$ cat config.mk
export PLATFORM = ihp-sg13g2
export DESIGN_NAME = snoop_bus_sequencer
export DESIGN_NICKNAME = d
export VERILOG_FILES = /design/src/rtl/snoop_bus_sequencer.sv
export SDC_FILE = /design/constraint.sdc
export NUM_CORES = 1
export LEC_CHECK = 0
export ABC_AREA = 1
export BUFFER_PORTS_ARGS = -buffer_cell sg13g2_buf_4
export CORE_ASPECT_RATIO = 0.75
export CORE_UTILIZATION = 47
export DETAILED_ROUTE_END_ITERATION = 16
export GPL_ROUTABILITY_DRIVEN = 0
export GPL_TIMING_DRIVEN = 0
export PLACE_DENSITY = 0.87
export SYNTH_ARGS = -nofsm -noshare
export SYNTH_HDL_FRONTEND = slang
export SYNTH_SLANG_ARGS = --single-unit
$ cat constraint.sdc
create_clock -name clock_i -period 1.26 [get_ports clock_i]
set_input_delay 0.063 -clock clock_i [delete_from_list [all_inputs] [get_ports clock_i]]
set_output_delay 0.063 -clock clock_i [all_outputs]
set_load 0.1 [all_outputs]
$ cat src/rtl/snoop_bus_sequencer.sv
// Snoop bus sequencer: round-robin arbiter plus six-phase MESI step driver with per-step timeout.
// All outputs are registered and loaded from the next-state decode, so they line up with the state.
module snoop_bus_sequencer #(
    parameter int NUM_PROC = 3,
    parameter int TIMEOUT  = 15
) (
    input  logic                   clock_i,
    input  logic                   reset_i,
    input  logic [NUM_PROC-1:0]    req_i,
    input  logic [NUM_PROC-1:0]    req_write_i,
    input  logic [12*NUM_PROC-1:0] tag_req_i,
    input  logic [5*NUM_PROC-1:0]  step_done_i,
    input  logic [NUM_PROC-1:0]    instr_done_i,
    output logic [2:0]             step_o,
    output logic                   cache_reset_o,
    output logic [NUM_PROC-1:0]    grant_o,
    output logic [NUM_PROC-1:0]    read_out_o,
    output logic [NUM_PROC-1:0]    write_out_o,
    output logic [11:0]            tag_bus_out_o,
    output logic [NUM_PROC-1:0]    ack_o,
    output logic                   busy_o,
    output logic                   bus_error_o
);

    localparam int PW = (NUM_PROC > 1) ? $clog2(NUM_PROC) : 1;
    localparam int CW = $clog2(TIMEOUT + 1);

    // state  | meaning
    // IDLE   | waiting for a request, arbitrates on exit
    // CLR    | one-cycle cache handshake clear
    // S1..S6 | protocol step k broadcast, waiting on cache dones
    // FINISH | ack to owner, release bus
    typedef enum logic [3:0] {
        IDLE, CLR, S1, S2, S3, S4, S5, S6, FINISH
    } state_t;

    state_t              state_q, state_d, nxt;
    logic [CW-1:0]       cnt_q, cnt_d;
    logic [PW-1:0]       rr_q, rr_d;
    logic [PW-1:0]       idx_q, idx_d;
    logic [NUM_PROC-1:0] grant_q, grant_d;
    logic [NUM_PROC-1:0] rd_q, rd_d;
    logic [NUM_PROC-1:0] wr_q, wr_d;
    logic [NUM_PROC-1:0] ack_q, ack_d;
    logic [11:0]         tag_q, tag_d;
    logic [2:0]          step_q, step_d;
    logic                crst_q, crst_d;
    logic                busy_q, busy_d;
    logic                err_q, err_d;

    logic                snoop1, snoop3, snoop4;
    logic                own2, own5, own_instr;
    logic                found;
    logic [PW-1:0]       win;
    logic [NUM_PROC-1:0] win_oh;
    logic [11:0]         win_tag;
    logic                adv;
    logic                in_step;

    // Snoop phases need every cache; owner phases look only at the granted cache.
    always_comb begin
        snoop1    = 1'b1;
        snoop3    = 1'b1;
        snoop4    = 1'b1;
        own2      = 1'b0;
        own5      = 1'b0;
        own_instr = 1'b0;
        for (int p = 0; p < NUM_PROC; p++) begin
            snoop1 = snoop1 & step_done_i[5*p+0];
            snoop3 = snoop3 & step_done_i[5*p+2];
            snoop4 = snoop4 & step_done_i[5*p+3];
            if (idx_q == PW'(p)) begin
                own2      = step_done_i[5*p+1];
                own5      = step_done_i[5*p+4];
                own_instr = instr_done_i[p];
            end
        end
    end

    // Search starts one past the last owner and wraps.
    always_comb begin
        found   = 1'b0;
        win     = '0;
        win_oh  = '0;
        win_tag = '0;
        for (int i = 1; i <= NUM_PROC; i++) begin
            for (int p = 0; p < NUM_PROC; p++) begin
                if (!found && req_i[p] && (((int'(rr_q) + i) % NUM_PROC) == p)) begin
                    found     = 1'b1;
                    win       = PW'(p);
                    win_oh[p] = 1'b1;
                    win_tag   = tag_req_i[12*p +: 12];
                end
            end
        end
    end

    always_comb begin
        state_d = state_q;
        cnt_d   = cnt_q;
        rr_d    = rr_q;
        idx_d   = idx_q;
        grant_d = grant_q;
        rd_d    = rd_q;
        wr_d    = wr_q;
        tag_d   = tag_q;
        busy_d  = busy_q;
        err_d   = err_q;
        adv     = 1'b0;
        nxt     = state_q;
        in_step = 1'b0;

        case (state_q)
            IDLE: begin
                if (found) begin
                    state_d = CLR;
                    idx_d   = win;
                    grant_d = win_oh;
                    rd_d    = win_oh & ~req_write_i;
                    wr_d    = win_oh & req_write_i;
                    tag_d   = win_tag;
                    busy_d  = 1'b1;
                end
            end
            CLR: state_d = S1;
            S1: begin
                in_step = 1'b1;
                adv     = snoop1;
                nxt     = S2;
            end
            S2: begin
                in_step = 1'b1;
                adv     = own2;
                nxt     = own_instr ? FINISH : S3;
            end
            S3: begin
                in_step = 1'b1;
                adv     = snoop3;
                nxt     = S4;
            end
            S4: begin
                in_step = 1'b1;
                adv     = snoop4;
                nxt     = S5;
            end
            S5: begin
                in_step = 1'b1;
                adv     = own5;
                nxt     = S6;
            end
            S6: begin
                in_step = 1'b1;
                adv     = own_instr;
                nxt     = FINISH;
            end
            FINISH: begin
                state_d = IDLE;
                rr_d    = idx_q;
                grant_d = '0;
                rd_d    = '0;
                wr_d    = '0;
                busy_d  = 1'b0;
            end
            default: begin
                state_d = IDLE;
                grant_d = '0;
                rd_d    = '0;
                wr_d    = '0;
                busy_d  = 1'b0;
            end
        endcase

        // A done that lands on the last allowed cycle still advances.
        if (in_step) begin
            if (adv) begin
                state_d = nxt;
            end else if (cnt_q == CW'(TIMEOUT - 1)) begin
                state_d = FINISH;
                err_d   = 1'b1;
            end else begin
                cnt_d = cnt_q + 1'b1;
            end
        end
        if (state_d != state_q) begin
            cnt_d = '0;
        end

        case (state_d)
            S1:      step_d = 3'd1;
            S2:      step_d = 3'd2;
            S3:      step_d = 3'd3;
            S4:      step_d = 3'd4;
            S5:      step_d = 3'd5;
            S6:      step_d = 3'd6;
            default: step_d = 3'd0;
        endcase
        crst_d = (state_d == CLR);
        ack_d  = (state_d == FINISH && state_q != FINISH) ? grant_q : '0;
    end

    always_ff @(posedge clock_i) begin
        if (reset_i) begin
            state_q <= IDLE;
            cnt_q   <= '0;
            rr_q    <= PW'(NUM_PROC - 1);
            idx_q   <= '0;
            grant_q <= '0;
            rd_q    <= '0;
            wr_q    <= '0;
            ack_q   <= '0;
            tag_q   <= '0;
            step_q  <= 3'd0;
            crst_q  <= 1'b0;
            busy_q  <= 1'b0;
            err_q   <= 1'b0;
        end else begin
            state_q <= state_d;
            cnt_q   <= cnt_d;
            rr_q    <= rr_d;
            idx_q   <= idx_d;
            grant_q <= grant_d;
            rd_q    <= rd_d;
            wr_q    <= wr_d;
            ack_q   <= ack_d;
            tag_q   <= tag_d;
            step_q  <= step_d;
            crst_q  <= crst_d;
            busy_q  <= busy_d;
            err_q   <= err_d;
        end
    end

    assign step_o        = step_q;
    assign cache_reset_o = crst_q;
    assign grant_o       = grant_q;
    assign read_out_o    = rd_q;
    assign write_out_o   = wr_q;
    assign tag_bus_out_o = tag_q;
    assign ack_o         = ack_q;
    assign busy_o        = busy_q;
    assign bus_error_o   = err_q;

endmodule

---- Yosys cells after proc, flatten, opt, wreduce, memory -nomap -nowiden ----
Cells that the tools add are included.
storage, ports and cells
  input port bits ......................... 62
  output and inout bits ................... 30
  flip-flop bits (word level) ............. 42
cells by class
  reduce and logical (&&, ||, !) cells .... 39
  add/sub/neg operators ................... 4
  equality and inequality tests ........... 28
  divide/modulo/power cells ............... 3
  bitwise gates (word level) .............. 13
  mux-type cells .......................... 61
operators by type and width
  operator                                         count
  2-to-1 mux 12 bit                                9
  == test 32 x 2 -> 1 bit (second input constant)  3
  == test 32 x 3 -> 1 bit (second input constant)  3
  zero test 32 bit                                 3
  modulo 32 x 3 -> 32 bit (second input constant)  3
  == test 4 x 3 -> 1 bit (second input constant)   8
  2-to-1 mux 1 bit                                 29
  case mux 4 bit (6 select lines)                  1
  2-to-1 mux 4 bit                                 5
  logical AND 1 bit                                18
  case mux 3 bit (2 select lines)                  3
  case mux 3 bit (6 select lines)                  1
  == test 4 x 2 -> 1 bit (second input constant)   4
  2-to-1 mux 2 bit                                 7
  == test 4 bit (second input constant)            3
  case mux 4 bit (3 select lines)                  1
  2-to-1 mux 3 bit                                 3
  == test 4 x 1 -> 1 bit (second input constant)   2
  zero test 1 bit                                  8
  OR reduction 7 bit                               1
  adder 2 x 2 -> 3 bit (second input constant)     2
  bitwise AND 1 bit                                6
  bitwise AND 3 bit                                2
  case mux 1 bit (6 select lines)                  1
  other kinds (16)                                 22

---- Logic depth before layout (Yosys ltp) ----
  word-level depth ........................ 46
  mapped depth ............................ 14
  gate-level depth less buffers ........... 14

---- Worst setup path before layout ----
OpenSTA, ideal clock, no wires.
  kind .................................... flip-flop to flip-flop
  from .................................... register state_q[3]
  to ...................................... register cnt_q[2]
  library setup time ...................... 122 ps
  path buffers ............................ 0
  slack ................................... 4 ps
  clock period less this slack ............ 1,256 ps
  cell stages (with the launch flop) ...... 11
  data arrival time ....................... 1,135 ps
  path through ............................ dfrbpq_1 > nor2_2 > nand2_2 > nor2_2 > nor2b_1 > nor2_1 > nand3_1 > nor2_2 > nand3_1 > xnor2_1 > nor2_2
between the ends
  cells in the longest elaborated chain, start to end .. 8
  elaborated cells between the ends (all ways) .. 21
  those cells by class .................... 8 x eq/ne; 8 x mux; 1 x bitwise; 4 x reduce/logical
ends and longest elaborated chain
  element                                                           RTL line  text
  start: declaration                                                37        state_t state_q, state_d, nxt;
  start signal: assignment                                          217       state_q <= state_d;
  == test 4 x 3 -> 1 bit or == test 4 x 2 -> 1 bit (tied branches)  113       case (state_q)
  OR reduction 6 bit (no source line)                               --
  case mux 4 bit (3 select lines)                                   113
  2-to-1 mux 4 bit                                                  177       end else if (cnt_q == CW'(TIMEOUT - 1)) begin
  2-to-1 mux 4 bit                                                  175       if (adv) begin
  2-to-1 mux 4 bit                                                  174       if (in_step) begin
  inequality test 4 bit                                             184       if (state_d != state_q) begin
  OR reduction 2 bit (no source line)                               --
  end signal: assignment                                            218       cnt_q <= cnt_d;
  end: declaration                                                  38        logic [CW-1:0] cnt_q, cnt_d;
Parallel ways exist; a longest one is shown, timed or not.
A chain may end at the register's enable or synchronous reset.

---- Final worst setup path ----
  from .................................... register rr_q[1]
  to ...................................... register tag_q[7] (netlist: tag_bus_out_o[7])
between the ends
  cells in the longest elaborated chain, start to end .. 38
  elaborated cells between the ends (all ways) .. 59
  those cells by class .................... 3 x add/sub; 3 x div; 6 x eq/ne; 18 x mux; 29 x reduce/logical
ends and longest elaborated chain
  element                               RTL line  text
  start: declaration                    39        logic [PW-1:0] rr_q, rr_d;
  start signal: assignment              205       rr_q <= PW'(NUM_PROC - 1);
  start signal: assignment              219       rr_q <= rr_d;
  adder 2 x 1 -> 3 bit                  88        if (!found && req_i[p] && (((int'(rr_q) + i) % NUM_PROC) == p)) begin
  modulo 32 x 3 -> 32 bit               88
  zero test 32 bit                      88
  logical AND 1 bit                     88
  2-to-1 mux 1 bit                      88
  zero test 1 bit                       88
  logical AND 1 bit (2 in a row)        88
  2-to-1 mux 1 bit                      88
  [... 19 more ...]                     --
  2-to-1 mux 1 bit                      88
  zero test 1 bit                       88
  logical AND 1 bit (2 in a row)        88
  2-to-1 mux 1 bit                      88
  zero test 1 bit                       88
  logical AND 1 bit (2 in a row)        88
  2-to-1 mux 1 bit                      88
  AND reduction 2 bit (no source line)  --
  end signal: assignment                225       tag_q <= tag_d;
  end: declaration                      45        logic [11:0] tag_q, tag_d;
Parallel ways exist; a longest one is shown, timed or not.

==> metrics.csv <==
stage,metric,value,unit
finish,syn_to_final_growth,57.9,%
placed_design,dp_slack,-0.512,ns
worst_setup_path,crit_top_cell,nor2_1,
global_routing,grt_antenna_before_repair,0,
synthesis,yosys.area.top_type,dfrbpq_1,
worst_setup_path,path_cells,xnor2_1 > nor2_2 > nor3_2 > nand2_2 > o21ai_1 > buf_2 > buf_1 > nand4_1 > nand2_1 > nor2_1 > nor2_1,
finish,drive_gt1_frac,0.371,
clock_tree,cts_tree,built,
synthesis,syn_inst,331,
synthesis,synth_area_per_cell,13.4,um2
sta,worst_slew_pin_slew,0.259,ns
worst_setup_path,slowest_stage,dfrbpq_2,
clock_tree,clock_latency,0.23,ns
power_and_ir_drop,total_power,3.76,mW
power_and_ir_drop,p_sw,1.09,mW
placed_design,dp_hpwl,8630,um
placed_design,port_buffers,91,
sta,drv_fanout,0,
die,dieHeight,119,um
detailed_routing,routedWlPerCell,23.6,um
die,initial_core_util,0.501,
global_routing,grt_pass1_vias,2894,
run_status,run_status,"complete, but fails checks",
worst_setup_path,critical_path.max_fanout,6,
finish,diodes,0,
die,nWellTaps,0,
global_routing,grt_max_degree,9,
clock_tree,root_buffer,buf_4,
die,die-area,0.0176,mm2
sta,fmax,722,MHz
clock_tree,clk_path_buf_depth,2,
sta,finalCritPeriodShare,1.10,
clock_tree,cts_buffers,9,
finish,num-fill-cells,346,
synthesis,yosysWarnings,1,
worst_setup_path,cp-end-kind,register,
worst_setup_path,crit_buf_inv,2,
die,row_count,21,
die,die_w,147,um
sta,skew,0.00646,ns
power_and_ir_drop,p_leak,180,nW
synthesis,ys_ff_latch,42,
global_routing,grt_use_total,0.0912,
finish,final_cell_mix,"buf_4, nand2_1, buf_1, tiehi, dfrbpq_1",
detailed_routing,via_count,2866,
detailed_routing,ant_nets,0,
global_routing,grt_pass1_wl,18100,um
worst_hold_path,hp-start,req_write_i[2],
worst_hold_path,hold_class,input port to register,
sta,finalSetupViolations,26,
power_and_ir_drop,p_int,2.67,mW
detailed_routing,drt_iter0_drc,186,
worst_setup_path,cpPeakStageDelay,0.22,ns
clock_tree,clk_pin_slew_worst_paths,0.05,ns
power_and_ir_drop,p_sw_frac,0.290,
power_and_ir_drop,clkPwrFrac,0.158,
worst_setup_path,cp-startpoint,rr_q[1]$_SDFFE_PP1P_,
worst_setup_path,start_kind,register,
worst_setup_path,worstPathArrival,1.48,ns
power_and_ir_drop,p_comb_frac,0.312,
synthesis,synth_area,0.00445,mm2
synthesis,ys_seq_area_frac,0.463,
synthesis,synthTopCellsByArea,"dfrbpq_1, nand2_1, nor2_1, nand3_1, a21oi_1",
finish,nets,595,
sta,finalCriticalPeriod,1.38,ns
power_and_ir_drop,peakVddDrop,23.8,mV
finish,layout_commonest_cell,buf_4,
sta,timing.final.ws_setup,-0.124,ns
detailed_routing,drc,0,
job,maxCapViolations,0,
clock_tree,ctsHtreeMaxLevel,3,
detailed_routing,firstDrtPassIters,4,
synthesis,netlist.area_leader.share,0.463,
worst_setup_path,crit_required,1.36,ns
sta,slew_headroom,0.897,
clock_tree,clock_sinks,42,
global_routing,overflow,0,
worst_setup_path,r2r_start,rr_q[1]$_SDFFE_PP1P_,
run_status,violations,negative setup slack,
worst_setup_path,path_delay_family,simple AND/OR/NAND/NOR gates,
die,coreArea,0.00888,mm2
finish,multi_input_area,0.00226,mm2
power_and_ir_drop,power.density,536,mW/mm2
sta,hold_viol_final,0,
sta,rsz0062_at_grt,true,
detailed_routing,avgViaCountPerCell,5.34,
finish,regArea,0.00207,mm2
sta,drv_slew,0,
worst_setup_path,crit_type,register to register,
detailed_routing,wl,12700,um
synthesis,synth_cell_type_count,25,
power_and_ir_drop,p_seq_frac,0.530,
die,num_io_pins,92,
cells in the mapped netlist:
master and count:
nand2_2 11, nor4_1 1, inv_2 5, a21oi_2 2, nor3_1 4, and2_1 2, a21oi_1 24, nor2_1 46
o21ai_1 15, dfrbpq_1 42, nand2b_1 5, nand2_1 76, inv_1 29, buf_1 3, buf_2 2, nand3_1 26
nand4_1 6, nor3_2 1, nor2b_1 12, inv_4 4, xnor2_1 4, a22oi_1 2, tiehi 1, nor2_2 7
buf_8 1
final cells by class:
class | instances | share of cell area
Inverter | 38 | 0.0364
Buffer | 5 | 0.0101
Timing Repair Buffer | 151 | 0.270
Sequential cell | 42 | 0.295
Clock inverter | 6 | 0.00465
Tie cell | 42 | 0.0434
Clock buffer | 9 | 0.0186
Multi-Input combinational cell | 244 | 0.321
cells by family (layout without fill, tap and decap cells):
group | after synthesis | after routing | synth area share
flops | 42 | 42 | 0.463
simple gates | 197 | 197 | 0.364
xor+xnor | 4 | 4 | 0.0131
buf+inv | 44 | 209 | 0.0677
other cells | 1 | 42 | 0.00163
compound gates | 43 | 43 | 0.0910
sequential cells by signal (all words and copies together) (netlist names):
| name | count |
|---|---|
| cache_reset_o | 1 |
| step_o | 3 |
| grant_o | 3 |
| bus_error_o | 1 |
| rr_q | 2 |
| busy_o | 1 |
| tag_bus_out_o | 12 |
| read_out_o | 3 |
| cnt_q | 4 |
| write_out_o | 3 |
| state_q | 4 |
| ack_o | 3 |
| idx_q | 2 |
path summary, 6_finish.rpt:
kind / end / slack (ns) / depth (start not counted)
worst max-delay path: tag_bus_out_o[7]$_SDFFE_PP0P_ / -0.12 / 11
worst min register to register: ack_o[0]$_SDFF_PP0_ / 0.30 / 1
worst min-delay path: write_out_o[2]$_SDFFE_PP0P_ / 0.02 / 3
worst max register to register: tag_bus_out_o[7]$_SDFFE_PP0P_ / -0.12 / 11
layer usage:
layer	global-route usage	up-vias	wire, um
Metal5	0	-	0
Metal4	0.00320	0	756
Metal3	0.142	109	5280
Metal2	0.232	1307	6620
Metal1	-	1450	-
metrics by stage:
step,hold WS (ns),cells,setup TNS [ns],utilization,area [um2]
after floorplan,0.127,372,0,-,4740
after global placement,0.225,463,-3.18,0.683,6070
after detailed placement,0.231,471,-7.63,0.690,6120
after CTS,0.00475,520,-0.101,0.753,6680
after global routing,0.00545,537,-4.63,0.791,7020
final,0.0245,537,-2.27,0.791,7020
power groups by stage:
| stage | clock network (mW) | registers (mW) | logic, mW |
|---|---|---|---|
| detailed placement | 0 | 2.01 | 0.953 |
| global placement | 0 | 2.01 | 0.914 |
| floorplan | 0 | 2.30 | 0.322 |
| global route | 0.650 | 2.00 | 1.24 |
| CTS | 0.601 | 1.99 | 1.05 |
| finish | 0.595 | 1.99 | 1.17 |
tightest hold or removal path: stages:
cell and delay [ns]:
buf_4 0.06, nand2_1 0.04, a21oi_1 0.05
what timing repair did:
item                                    CTS  global route
endpoints found under the hold margin     2             4
resized for setup                        34            40
setup buffers                            33            14
pin swaps                                18            40
hold buffers                              1             4
endpoints found under the setup margin   34            35
Note: power is estimated with default switching activity, not from simulation.
